The PDK used here is ASAP7 with modified .lib files: the timing, capacitance and power values were changed, while the .lef, .gds and wire RC files are unchanged. All results below are for the modified .lib, and differ from what the original PDK gives.

**config.mk**
```make
export PLATFORM = asap7
export DESIGN_NAME = y86_inst_encoder
export DESIGN_NICKNAME = d
export VERILOG_FILES = /design/src/rtl/y86_inst_encoder.sv
export SDC_FILE = /design/constraint.sdc
export NUM_CORES = 1
export LEC_CHECK = 0
export BC_NLDM_LIB_FILES = /design/modified/asap7sc7p5t_AO_RVT_FF_nldm_211120.lib /design/modified/asap7sc7p5t_INVBUF_RVT_FF_nldm_220122.lib /design/modified/asap7sc7p5t_OA_RVT_FF_nldm_211120.lib /design/modified/asap7sc7p5t_SIMPLE_RVT_FF_nldm_211120.lib /design/modified/asap7sc7p5t_SEQ_RVT_FF_nldm_220123.lib
export BUFFER_PORTS_ARGS = -buffer_cell BUFx2_ASAP7_75t_R
export CAP_MARGIN = 10
export CELL_PAD_IN_SITES_DETAIL_PLACEMENT = 1
export CELL_PAD_IN_SITES_GLOBAL_PLACEMENT = 2
export CORE_ASPECT_RATIO = 0.6
export CORE_MARGIN = 1
export CORE_UTILIZATION = 38
export CORNER = BC
export DETAILED_ROUTE_END_ITERATION = 16
export PLACE_DENSITY = 0.92
export SLEW_MARGIN = 20
export SYNTH_ARGS = -nofsm -noshare
export SYNTH_HDL_FRONTEND = slang
export SYNTH_SLANG_ARGS = --single-unit
```
**constraint.sdc**
```tcl
# times in ps, capacitances in fF
create_clock -name clk -period 570 [get_ports clk]
set_clock_uncertainty 15 [all_clocks]
set_input_delay 171 -clock clk [delete_from_list [all_inputs] [get_ports clk]]
set_output_delay 171 -clock clk [all_outputs]
set_load 0.5 [all_outputs]
```
**src/rtl/y86_inst_encoder.sv**
```systemverilog
// Byte-serial Y86-64 instruction encoder: takes one decoded instruction per
// handshake and emits its little-endian byte image with instruction-memory addresses.
module y86_inst_encoder #(
  parameter int                ADDR_W    = 16,
  parameter logic [ADDR_W-1:0] BASE_ADDR = '0
) (
  input  logic              clk,
  input  logic              rst_n,
  input  logic              addr_load,
  input  logic [ADDR_W-1:0] addr_in,
  input  logic              in_valid,
  output logic              in_ready,
  input  logic [3:0]        icode,
  input  logic [3:0]        ifun,
  input  logic [3:0]        rA,
  input  logic [3:0]        rB,
  input  logic [63:0]       valC,
  output logic              out_valid,
  input  logic              out_ready,
  output logic [7:0]        out_byte,
  output logic [ADDR_W-1:0] out_addr,
  output logic              out_last,
  output logic              err
);

  typedef enum logic [1:0] {
    S_IDLE  = 2'd0,
    S_HEAD  = 2'd1,
    S_REGS  = 2'd2,
    S_CONST = 2'd3
  } state_t;

  localparam logic [3:0] I_IRMOVQ = 4'h3;
  localparam logic [3:0] I_PUSHQ  = 4'hA;
  localparam logic [3:0] I_POPQ   = 4'hB;
  localparam logic [3:0] I_IADDQ  = 4'hC;

  state_t            state;
  logic [2:0]        beat;
  logic [2:0]        beat_nxt;
  logic [3:0]        icode_q;
  logic [3:0]        ra_q;
  logic [3:0]        rb_q;
  logic [63:0]       valc_q;
  logic [ADDR_W-1:0] addr_q;

  // Length classes mirror the fetch stage's need_regids / need_valC decode.
  function automatic logic is_illegal(input logic [3:0] c);
    return c inside {4'hD, 4'hE, 4'hF};
  endfunction

  function automatic logic has_regs(input logic [3:0] c);
    return c inside {4'h2, 4'h3, 4'h4, 4'h5, 4'h6, 4'hA, 4'hB, 4'hC};
  endfunction

  function automatic logic has_const(input logic [3:0] c);
    return c inside {4'h3, 4'h4, 4'h5, 4'h7, 4'h8, 4'hC};
  endfunction

  assign beat_nxt = beat + 3'd1;
  assign out_addr = addr_q;

  // NOTE: the instruction field registers are intentionally not reset; they
  // are only ever read after a fresh accept has loaded them.
  always_ff @(posedge clk) begin
    if (!rst_n) begin
      state     <= S_IDLE;
      beat      <= '0;
      addr_q    <= BASE_ADDR;
      in_ready  <= 1'b1;
      out_valid <= 1'b0;
      out_last  <= 1'b0;
      out_byte  <= '0;
      err       <= 1'b0;
    end else begin
      // NOTE: every register here uses <= so all updates see pre-edge values.
      err <= 1'b0;
      case (state)
        S_IDLE: begin
          if (addr_load) addr_q <= addr_in;
          if (in_valid) begin
            if (is_illegal(icode)) begin
              err <= 1'b1;
            end else begin
              icode_q   <= icode;
              ra_q      <= (icode == I_IRMOVQ || icode == I_IADDQ) ? 4'hF : rA;
              rb_q      <= (icode == I_PUSHQ  || icode == I_POPQ)  ? 4'hF : rB;
              valc_q    <= valC;
              beat      <= '0;
              state     <= S_HEAD;
              in_ready  <= 1'b0;
              out_valid <= 1'b1;
              out_byte  <= {icode, ifun};
              out_last  <= !has_regs(icode) && !has_const(icode);
            end
          end
        end

        S_HEAD: begin
          if (out_ready) begin
            addr_q <= addr_q + ADDR_W'(1);
            if (has_regs(icode_q)) begin
              state    <= S_REGS;
              out_byte <= {ra_q, rb_q};
              out_last <= !has_const(icode_q);
            end else if (has_const(icode_q)) begin
              state    <= S_CONST;
              beat     <= '0;
              out_byte <= valc_q[7:0];
              out_last <= 1'b0;
            end else begin
              state     <= S_IDLE;
              in_ready  <= 1'b1;
              out_valid <= 1'b0;
              out_last  <= 1'b0;
              out_byte  <= '0;
            end
          end
        end

        S_REGS: begin
          if (out_ready) begin
            addr_q <= addr_q + ADDR_W'(1);
            if (has_const(icode_q)) begin
              state    <= S_CONST;
              beat     <= '0;
              out_byte <= valc_q[7:0];
              out_last <= 1'b0;
            end else begin
              state     <= S_IDLE;
              in_ready  <= 1'b1;
              out_valid <= 1'b0;
              out_last  <= 1'b0;
              out_byte  <= '0;
            end
          end
        end

        S_CONST: begin
          if (out_ready) begin
            addr_q <= addr_q + ADDR_W'(1);
            if (beat == 3'd7) begin
              state     <= S_IDLE;
              in_ready  <= 1'b1;
              out_valid <= 1'b0;
              out_last  <= 1'b0;
              out_byte  <= '0;
            end else begin
              beat     <= beat_nxt;
              out_byte <= valc_q[{beat_nxt, 3'b000} +: 8];
              out_last <= (beat_nxt == 3'd7);
            end
          end
        end

        default: state <= S_IDLE;
      endcase
    end
  end

endmodule
```
**asap7_excerpts/config.mk**
```make
# Some lines of asap7/config.mk
# The design's config.mk overrides what is set with ?=.
export DONT_USE_CELLS          = *x1p*_ASAP7* *xp*_ASAP7*
export DONT_USE_CELLS          += SDF* ICG*
export IO_PLACER_H             ?= M4
export IO_PLACER_V             ?= M5
export MIN_ROUTING_LAYER       ?= M2
export MIN_CLK_ROUTING_LAYER   ?= M4
export MAX_ROUTING_LAYER       ?= M7
```
**asap7_excerpts/tech.lef**
```lef
# Some lines of asap7/lef/asap7_tech_1x_201209.lef
LAYER M2
  TYPE ROUTING ;
  DIRECTION HORIZONTAL ;
  WIDTH 0.018 ;
  PITCH 0.045 0.036 ;
END M2
LAYER M3
  TYPE ROUTING ;
  DIRECTION VERTICAL ;
  PITCH 0.036 ;
  WIDTH 0.018 ;
END M3
LAYER M4
  TYPE ROUTING ;
  DIRECTION HORIZONTAL ;
  PITCH 0.048 ;
  WIDTH 0.024 ;
END M4
LAYER M5
  TYPE ROUTING ;
  DIRECTION VERTICAL ;
  PITCH 0.048 ;
  WIDTH 0.024 ;
END M5
LAYER M6
  TYPE ROUTING ;
  DIRECTION HORIZONTAL ;
  PITCH 0.064 ;
  WIDTH 0.032 ;
END M6
LAYER M7
  TYPE ROUTING ;
  DIRECTION VERTICAL ;
  PITCH 0.064 ;
  WIDTH 0.032 ;
  TYPE ROUTING ;
  DIRECTION VERTICAL ;
END M7
# Some lines of asap7/lef/asap7sc7p5t_28_R_1x_220121a.lef
SITE asap7sc7p5t
  CLASS CORE ;
  SIZE 0.054 BY 0.270 ;
END asap7sc7p5t
```
**asap7_excerpts/setRC.tcl**
```tcl
# Some lines of asap7/setRC.tcl
# Resistance in kohm and capacitance in fF, per um of wire. Final timing uses extracted values instead.
set_layer_rc -layer M2 -resistance 4.62311E-02 -capacitance 1.84542E-01
set_layer_rc -layer M3 -resistance 3.63251E-02 -capacitance 1.53955E-01
set_layer_rc -layer M4 -resistance 2.03083E-02 -capacitance 1.89434E-01
set_layer_rc -layer M5 -resistance 1.93005E-02 -capacitance 1.71593E-01
set_layer_rc -layer M6 -resistance 1.18619E-02 -capacitance 1.76146E-01
set_layer_rc -layer M7 -resistance 1.25311E-02 -capacitance 1.47030E-01
set_wire_rc -signal -resistance 3.23151E-02 -capacitance 1.73323E-01
set_wire_rc -clock -resistance 5.13971E-02 -capacitance 1.44549E-01
```
**asap7_excerpts/modified/cells.lib**
```liberty
/* modified .lib (not the original values) */
/* An excerpt, not the whole library; the values are the modified ones that the flow read. It holds,
   for a selection of cell families, the type with the most instances after synthesis. Some cells of
   the worst setup path after synthesis are included. Some of that path's arcs have their delay
   table, with only the index points near the path's slews and loads. Of an arc's conditions, only
   those that set its delay on the path are kept. Further tables are examples, with their first few
   index points only. Units and nominal conditions, the same in each file, are given once. Other
   cells, attributes and tables are omitted. */
/* /design/modified/asap7sc7p5t_AO_RVT_FF_nldm_211120.lib (modified) */
library (asap7sc7p5t_AO_RVT_FF_nldm_211120) {
  delay_model : table_lookup;
  capacitive_load_unit (1,ff);
  leakage_power_unit : "1pW";
  time_unit : "1ps";
  voltage_unit : "1V";
  nom_voltage : 0.77;
  lu_table_template (delay_template_7x7_x1) {
    variable_1 : input_net_transition;
    variable_2 : total_output_net_capacitance;
  }
  power_lut_template (power_template_7x7_x1) {
    variable_1 : input_transition_time;
    variable_2 : total_output_net_capacitance;
  }
  cell (AO21x1_ASAP7_75t_R) {
    area : 0.08748;
    leakage_power () {
      value : 53.3098;
    }
    pin (Y) {
      direction : output;
      function : "(A1 * A2) + (B)";
      max_capacitance : 46.08;
      timing () {
        related_pin : "B";
        timing_sense : positive_unate;
        timing_type : combinational;
        when : "(!A1 * A2)";
        cell_fall (delay_template_7x7_x1) {
          index_1 ("5, 10, 20, 40");
          index_2 ("0.72, 1.44");
          values ( \
            "18.5825, 21.2894", \
            "19.9649, 22.6739", \
            "22.5547, 25.2907", \
            "26.554, 29.3944" \
          );
        }
      }
      internal_power () {
        related_pin : "B";
        when : "(!A1 * !A2)";
        rise_power (power_template_7x7_x1) {
          index_1 ("5, 10");
          index_2 ("0.72, 1.44, 2.88");
          values ( \
            "0.123317, 0.129119, 0.13415", \
            "0.117396, 0.12217, 0.127377" \
          );
        }
      }
    }
    pin (A1) {
      direction : input;
      capacitance : 0.719209;
      rise_capacitance : 0.719209;
      fall_capacitance : 0.709453;
    }
    pin (A2) {
      direction : input;
      capacitance : 0.735641;
      rise_capacitance : 0.735641;
      fall_capacitance : 0.735441;
    }
    pin (B) {
      direction : input;
      capacitance : 0.735977;
      rise_capacitance : 0.727109;
      fall_capacitance : 0.735977;
    }
  }
}
/* /design/modified/asap7sc7p5t_INVBUF_RVT_FF_nldm_220122.lib (modified) */
library (asap7sc7p5t_INVBUF_RVT_FF_nldm_211120) {
  lu_table_template (delay_template_7x7_x1) {
    variable_1 : input_net_transition;
    variable_2 : total_output_net_capacitance;
  }
  cell (BUFx2_ASAP7_75t_R) {
    area : 0.0729;
    leakage_power () {
      value : 65.2339;
    }
    pin (Y) {
      direction : output;
      function : "A";
      max_capacitance : 92.16;
      timing () {
        related_pin : "A";
        timing_sense : positive_unate;
        timing_type : combinational;
        cell_fall (delay_template_7x7_x1) {
          index_1 ("5, 10, 20");
          index_2 ("1.44, 2.88, 5.76, 11.52");
          values ( \
            "14.7346, 17.1661, 21.3631, 28.9993", \
            "16.5363, 18.9696, 23.1344, 30.7683", \
            "19.9745, 22.4173, 26.5851, 34.1726" \
          );
        }
      }
    }
    pin (A) {
      direction : input;
      capacitance : 0.467404;
      rise_capacitance : 0.467404;
      fall_capacitance : 0.467132;
    }
  }
  cell (INVx1_ASAP7_75t_R) {
    area : 0.04374;
    leakage_power () {
      value : 18.2651;
    }
    pin (Y) {
      direction : output;
      function : "!A";
      max_capacitance : 46.08;
      timing () {
        related_pin : "A";
        timing_sense : negative_unate;
        timing_type : combinational;
        cell_rise (delay_template_7x7_x1) {
          index_1 ("5, 10");
          index_2 ("0.72, 1.44");
          values ( \
            "5.3025, 7.31871", \
            "6.81146, 9.03558" \
          );
        }
      }
    }
    pin (A) {
      direction : input;
      capacitance : 0.676879;
      rise_capacitance : 0.676841;
      fall_capacitance : 0.676879;
    }
  }
}
/* /design/modified/asap7sc7p5t_OA_RVT_FF_nldm_211120.lib (modified) */
library (asap7sc7p5t_OA_RVT_FF_nldm_211120) {
  lu_table_template (delay_template_7x7_x1) {
    variable_1 : input_net_transition;
    variable_2 : total_output_net_capacitance;
  }
  cell (OA21x2_ASAP7_75t_R) {
    area : 0.10206;
    leakage_power () {
      value : 62.7483;
    }
    pin (Y) {
      direction : output;
      function : "(A1 * B) + (A2 * B)";
      max_capacitance : 92.16;
      timing () {
        related_pin : "A1";
        timing_sense : positive_unate;
        timing_type : combinational;
        cell_fall (delay_template_7x7_x1) {
          index_1 ("5, 10");
          index_2 ("1.44, 2.88, 5.76");
          values ( \
            "14.1007, 16.1638, 19.5818", \
            "14.9861, 17.045, 20.465" \
          );
        }
      }
    }
    pin (A1) {
      direction : input;
      capacitance : 0.729661;
      rise_capacitance : 0.719942;
      fall_capacitance : 0.729661;
    }
    pin (A2) {
      direction : input;
      capacitance : 0.765218;
      rise_capacitance : 0.765218;
      fall_capacitance : 0.765137;
    }
    pin (B) {
      direction : input;
      capacitance : 0.750859;
      rise_capacitance : 0.750859;
      fall_capacitance : 0.742517;
    }
  }
}
/* /design/modified/asap7sc7p5t_SIMPLE_RVT_FF_nldm_211120.lib (modified) */
library (asap7sc7p5t_SIMPLE_RVT_FF_nldm_250407) {
  lu_table_template (delay_template_7x7) {
    variable_1 : input_net_transition;
    variable_2 : total_output_net_capacitance;
  }
  power_lut_template (power_template_7x7) {
    variable_1 : input_transition_time;
    variable_2 : total_output_net_capacitance;
  }
  cell (AND2x2_ASAP7_75t_R) {
    area : 0.08748;
    cell_leakage_power : 74.9394;
    leakage_power () {
      value : 74.9394;
    }
    pin (Y) {
      direction : output;
      function : "(A * B)";
      max_capacitance : 92.16;
      timing () {
        related_pin : "B";
        timing_sense : positive_unate;
        timing_type : combinational;
        cell_fall (delay_template_7x7) {
          index_1 ("5, 10, 20");
          index_2 ("1.44, 2.88");
          values ( \
            "14.4866, 16.8195", \
            "16.1944, 18.5275", \
            "19.5204, 21.8376" \
          );
        }
      }
    }
    pin (A) {
      direction : input;
      capacitance : 0.565527;
      rise_capacitance : 0.565527;
      fall_capacitance : 0.554236;
    }
    pin (B) {
      direction : input;
      capacitance : 0.577011;
      rise_capacitance : 0.576139;
      fall_capacitance : 0.577011;
    }
  }
  cell (NAND2x1_ASAP7_75t_R) {
    area : 0.08748;
    cell_leakage_power : 56.9578;
    leakage_power () {
      value : 56.9578;
    }
    pin (Y) {
      direction : output;
      function : "(!A) + (!B)";
      max_capacitance : 46.08;
      timing () {
        related_pin : "A";
        timing_sense : negative_unate;
        timing_type : combinational;
        cell_rise (delay_template_7x7) {
          index_1 ("5, 10");
          index_2 ("0.72, 1.44");
          values ( \
            "9.07328, 11.4159", \
            "10.991, 13.3476" \
          );
        }
      }
    }
    pin (A) {
      direction : input;
      capacitance : 0.927923;
      rise_capacitance : 0.927923;
      fall_capacitance : 0.898967;
    }
    pin (B) {
      direction : input;
      capacitance : 0.929273;
      rise_capacitance : 0.927888;
      fall_capacitance : 0.929273;
    }
  }
  cell (NOR2x1_ASAP7_75t_R) {
    area : 0.08748;
    cell_leakage_power : 19.7253;
    leakage_power () {
      value : 19.7253;
    }
    pin (Y) {
      direction : output;
      function : "(!A * !B)";
      max_capacitance : 46.08;
      timing () {
        related_pin : "A";
        timing_sense : negative_unate;
        timing_type : combinational;
        cell_rise (delay_template_7x7) {
          index_1 ("5, 10, 20");
          index_2 ("0.72, 1.44, 2.88");
          values ( \
            "8.64918, 11.0573, 15.7671", \
            "10.2028, 12.6877, 17.4211", \
            "12.2043, 15.167, 20.4266" \
          );
        }
      }
      internal_power () {
        related_pin : "B";
        rise_power (power_template_7x7) {
          index_1 ("5, 10");
          index_2 ("0.72, 1.44, 2.88");
          values ( \
            "0.454566, 0.465071, 0.47352", \
            "0.442886, 0.451598, 0.463079" \
          );
        }
      }
    }
    pin (A) {
      direction : input;
      capacitance : 1.24196;
      rise_capacitance : 1.20013;
      fall_capacitance : 1.24196;
    }
    pin (B) {
      direction : input;
      capacitance : 1.25878;
      rise_capacitance : 1.25878;
      fall_capacitance : 1.25654;
    }
  }
  cell (OR3x1_ASAP7_75t_R) {
    area : 0.08748;
    cell_leakage_power : 31.3069;
    leakage_power () {
      value : 31.3069;
    }
    pin (Y) {
      direction : output;
      function : "(A) + (B) + (C)";
      max_capacitance : 46.08;
      timing () {
        related_pin : "B";
        timing_sense : positive_unate;
        timing_type : combinational;
        cell_fall (delay_template_7x7) {
          index_1 ("10, 20");
          index_2 ("0.72, 1.44, 2.88");
          values ( \
            "25.749, 28.9974, 34.3988", \
            "28.543, 31.7887, 37.2017" \
          );
        }
      }
    }
    pin (A) {
      direction : input;
      capacitance : 0.751749;
      rise_capacitance : 0.751749;
      fall_capacitance : 0.750337;
    }
    pin (B) {
      direction : input;
      capacitance : 0.705165;
      rise_capacitance : 0.691679;
      fall_capacitance : 0.705165;
    }
    pin (C) {
      direction : input;
      capacitance : 0.743208;
      rise_capacitance : 0.728137;
      fall_capacitance : 0.743208;
    }
  }
  cell (XNOR2x2_ASAP7_75t_R) {
    area : 0.16038;
    cell_leakage_power : 94.1626;
    leakage_power () {
      value : 94.1626;
    }
    pin (Y) {
      direction : output;
      function : "(A * B) + (!A * !B)";
      max_capacitance : 92.16;
      timing () {
        related_pin : "A";
        timing_sense : non_unate;
        timing_type : combinational;
        cell_rise (delay_template_7x7) {
          index_1 ("5, 10, 20");
          index_2 ("1.44, 2.88");
          values ( \
            "14.7221, 16.3319", \
            "15.5424, 17.1561", \
            "16.9782, 18.5898" \
          );
        }
      }
    }
    pin (A) {
      direction : input;
      capacitance : 0.995661;
      rise_capacitance : 0.989764;
      fall_capacitance : 0.995661;
    }
    pin (B) {
      direction : input;
      capacitance : 0.933193;
      rise_capacitance : 0.933193;
      fall_capacitance : 0.84476;
    }
  }
}
/* /design/modified/asap7sc7p5t_SEQ_RVT_FF_nldm_220123.lib (modified) */
library (asap7sc7p5t_SEQ_RVT_FF_nldm_220123) {
  lu_table_template (delay_template_7x7) {
    variable_1 : input_net_transition;
    variable_2 : total_output_net_capacitance;
  }
  power_lut_template (passive_power_template_7x1) {
    variable_1 : input_transition_time;
  }
  cell (DFFHQNx1_ASAP7_75t_R) {
    area : 0.2916;
    leakage_power () {
      value : 102.475;
    }
    pin (QN) {
      direction : output;
      function : "IQN";
      max_capacitance : 46.08;
      timing () {
        related_pin : "CLK";
        timing_sense : non_unate;
        timing_type : rising_edge;
        cell_rise (delay_template_7x7) {
          index_1 ("5, 10");
          index_2 ("0.72, 1.44");
          values ( \
            "34.7675, 38.1988", \
            "36.3876, 39.7779" \
          );
        }
      }
    }
    pin (CLK) {
      direction : input;
      capacitance : 0.54289;
      rise_capacitance : 0.538147;
      fall_capacitance : 0.54289;
      internal_power () {
        when : "(!D * !QN)";
        fall_power (passive_power_template_7x1) {
          index_1 ("5, 10, 20");
          values ( \
            "0.525555, 0.521313, 0.517537" \
          );
        }
      }
    }
    pin (D) {
      direction : input;
      capacitance : 0.646204;
      rise_capacitance : 0.646204;
      fall_capacitance : 0.644026;
    }
    ff (IQN,IQNN) {
      clocked_on : "CLK";
      next_state : "!D";
    }
  }
}
```
# results with the modified .lib
-- Cells and area after synthesis, for the excerpt's cell types
- cells by type (cell type ; count ; area (sq um)):
    AO21x1 ; 115 ; 10.060
    DFFHQNx1 ; 109 ; 31.784
    INVx1 ; 66 ; 2.887
    NOR2x1 ; 65 ; 5.686
    OA21x2 ; 44 ; 4.491
    BUFx2 ; 42 ; 3.062
    AND2x2 ; 39 ; 3.412
    NAND2x1 ; 24 ; 2.100
    OR3x1 ; 17 ; 1.487
    XNOR2x2 ; 1 ; 0.160
    types not in the excerpt (16) ; 112 ; 13.137
    total ; 634 ; 78.265

-- Worst setup path after synthesis, arc by arc
Ideal clock, no wire load.
- kind: in2reg
- input arrival: 171.0 ps
- arc by arc (cell type ; timing arc ; edges ; input slew (ps) ; fanout ; output load (fF) ; arc delay (ps) ; output arrival (ps)):
    BUFx2 ; A->Y ; fall->fall ; 0.0 ; 6 ; 4.20 ; 17.3 ; 188.3
    OA211x2 ; A2->Y ; fall->fall ; 14.9 ; 5 ; 3.42 ; 23.8 ; 212.1
    OR3x1 ; B->Y ; fall->fall ; 13.4 ; 2 ; 1.51 ; 30.2 ; 242.3
    AND2x2 ; B->Y ; fall->fall ; 16.4 ; 3 ; 1.92 ; 19.1 ; 261.4
    BUFx2 ; A->Y ; fall->fall ; 9.6 ; 10 ; 9.22 ; 27.6 ; 289.0
    AO221x1 ; C->Y ; fall->fall ; 28.2 ; 1 ; 0.74 ; 32.2 ; 321.2
    AO21x1 ; B->Y ; fall->fall ; 11.3 ; 1 ; 0.73 ; 20.3 ; 341.6
    OA21x2 ; A1->Y ; fall->fall ; 9.0 ; 1 ; 0.64 ; 13.7 ; 355.3
- arrival time: 355.3 ps
- required time: 548.8 ps
- setup slack: 193.5 ps

# results with the modified .lib
==> results.toml <==
[status]
status = "completed"

[clocking]
htree_num_levels = 3
cts_sinks = 109
ctsHoldBuffers = 0
post_cts_resized = 0
clk_latency_ps = 55
cts_buffers = 9
cts.path.max_buffers = 2
postCtsSetupBuffers = 0
clock-root-buffer = "BUFx4"
clkSlewWorstSetupHoldPaths_ps = 24
cts_tree = "done"

[critical_path]
slowest_stage = "AND4x2"
startpoint_type = "input pin"
path_buf_inv = 2
crit_chain = "BUFx2 -> AND4x2 -> BUFx6f -> NOR2x1 -> AO21x1"
endpoint_kind = "flop"
slowest_delay_ps = 94
cpLargestDelayFamily = "simple AND/OR/NAND/NOR gates"
critPathArrivalTime_ps = 409
cp_data_required_time_ps = 609
worstPathMaxFanout = 38
worstSetupPathType = "in -> reg"

[synthesis]
ys_ff_latch = 109
synth-main-ff-cell = "DFFHQNx1"
synthArstFlopShare = 0
seq_area_frac_synth = 0.406
avgSynthCellArea_sq_um = 0.123
synth.distinct_cells = 26
syn_nets = 735
yosysWarnings = 1
synth_area_sq_um = 78.3
synthCells = 634

[placement]
place_area_sq_um = 87.7
dp_hpwl_mm = 1.54
preCtsSetupSlack_ps = 137
place.gp.congestion = 0.560
dp_cells = 807
io_buffer_count = 128

[timing]
tns_ps = 0
rsz0062_at_grt = "no"
max_slew_margin = 0.477
setup_slack_ps = 200
drv_slew = 0
period_needed_ps = 370
max_clock_freq_mhz = 2700
hold_viol = 0
min_period_over_period = 0.649
tightestPinTransition_ps = 167
whs_ps = 30.7
setup_viol = 0

[power_and_ir_drop]
netSwitchingFraction = 0.408
seq_power_share = 0.398
power.internal_mw = 0.716
power_mw = 1.21
leakagePower_nw = 35.1
clockPowerShare = 0.153
p_switching_mw = 0.494
p_per_area_nw_per_um2 = 13500
vdd_drop_max_v = 0.00318
comb_power_share = 0.449

[grt]
gr-total-overflow = 0
grt_pass1_wl_mm = 3.05
grt_pass1_vias = 5908
grt_max_degree = 39
globalRouteTotalUtil = 0.0879

[floorplan]
die_w_um = 20.5
coreArea_sq_um = 199
io_pins = 129
rows = 40
start_util = 0.392
fp.dieH_um = 13.1
dieArea_sq_um = 269

[drt]
drcViolationCount = 0
wl_m4_um = 199
drt_iter0_markers = 166
viasPerCell = 7.43
via_count = 6106
drt-m2-wl_um = 876
first_pass_iters = 3
wl_per_cell_um = 2.42
ant_nets = 0
wl_m3_um = 827
routed_wl_mm = 1.99

[cells_and_area]
fin_cells = 822
final_util = 0.451
syn_to_final_growth_pct = 14.9
nets = 839
fin_area_sq_um = 89.9
final_common_cell = "BUFx2"
fillers = 1311
diodes = 0
drive_gt1_frac = 0.371
mostFrequentLayoutCells = "BUFx2 (128), AO21x1 (115), DFFHQNx1 (109), INVx1 (66), NOR2x1 (65)"

[flow_run]
cap_violations = 0

[worst_hold_path]
min_path_type = "reg -> reg"
==> power groups by stage <==
stage	clock network (mW)	logic, mW	registers [mW]
final	0.185	0.543	0.482
after CTS	0.188	0.545	0.483
after global placement	0	0.531	0.489
after detailed placement	0	0.542	0.491
after floorplan	0	0.468	0.465
after global routing	0.196	0.573	0.490
==> metal layers <==
| metal | share of wire | track usage | up-vias |
|---|---|---|---|
| M7 | 0 | 0 | - |
| M6 | 0 | 0 | 0 |
| M2 | 0.44 | 0.223 | 3286 |
| M1 | - | - | 2372 |
| M3 | 0.41 | 0.149 | 357 |
| M4 | 0.10 | 0.0311 | 91 |
| M5 | 0.045 | 0.0314 | 0 |
==> flip-flops by register name, indices dropped and copies added (netlist names) <==
signal / count
beat: 3
err: 1
icode_q: 4
in_ready: 1
out_addr: 16
out_byte: 8
out_last: 1
out_valid: 1
ra_q: 4
rb_q: 4
state: 2
valc_q: 64
==> cell usage after synthesis, drive strengths merged, types with 7 or more instances <==
| cell | instances | area (sq um) |
|---|---|---|
| OR2 | 13 | 1.14 |
| AO21 | 115 | 10.1 |
| NOR2 | 65 | 5.69 |
| AND3 | 15 | 1.31 |
| AO221 | 11 | 1.60 |
| AND4 | 7 | 0.714 |
| OA211 | 24 | 2.80 |
| INV | 66 | 2.89 |
| DFFHQN | 109 | 31.8 |
| NAND2 | 24 | 2.10 |
| OA21 | 44 | 4.49 |
| OAI21 | 7 | 0.816 |
| BUF | 43 | 3.21 |
| AND2 | 39 | 3.41 |
| AO32 | 8 | 0.933 |
| OR3 | 17 | 1.49 |
==> worst reg2reg max path, stage delays in order, from the launching register on <==
cell and delay [ps]:
DFFHQNx1 110, INVx1 66, AND2x2 38, AO22x1 28, AO221x1 32, OA211x2 24
AOI211x1 13
==> cells by family (layout without fill, tap and decap cells) <==
logic type,Yosys count,count (layout),share of synthesized area
flip-flops,109,109,0.406
AND/OR/NAND/NOR,187,187,0.212
XOR/XNOR,1,1,0.00205
buffers and inverters,109,217,0.0779
AO/OA/AOI/OAI,228,228,0.302
==> cell type report <==
| cell class | instances | area (sq um) | share of cell area |
|---|---|---|---|
| multi-input cells | 416 | 40.4 | 0.449 |
| flip-flops and latches | 109 | 31.8 | 0.353 |
| repair buffers | 136 | 10.3 | 0.114 |
| inverters | 66 | 2.89 | 0.0321 |
| well taps | 80 | 2.33 | 0.0259 |
| clock buffers | 13 | 2.11 | 0.0235 |
| clock inverters | 2 | 0.160 | 0.00178 |
==> final timing paths <==
check | startpoint | endpoint | slack, ps | cells past startpoint
hold / removal | rb_q[2] | rb_q[2] | 31 | 2
setup reg to reg | beat[1] | out_byte[4] | 233 | 6
hold reg to reg | rb_q[2] | rb_q[2] | 31 | 2
setup / recovery | rst_n | valc_q[50] | 200 | 5
No activity file was read; power rests on OpenSTA's default activity.
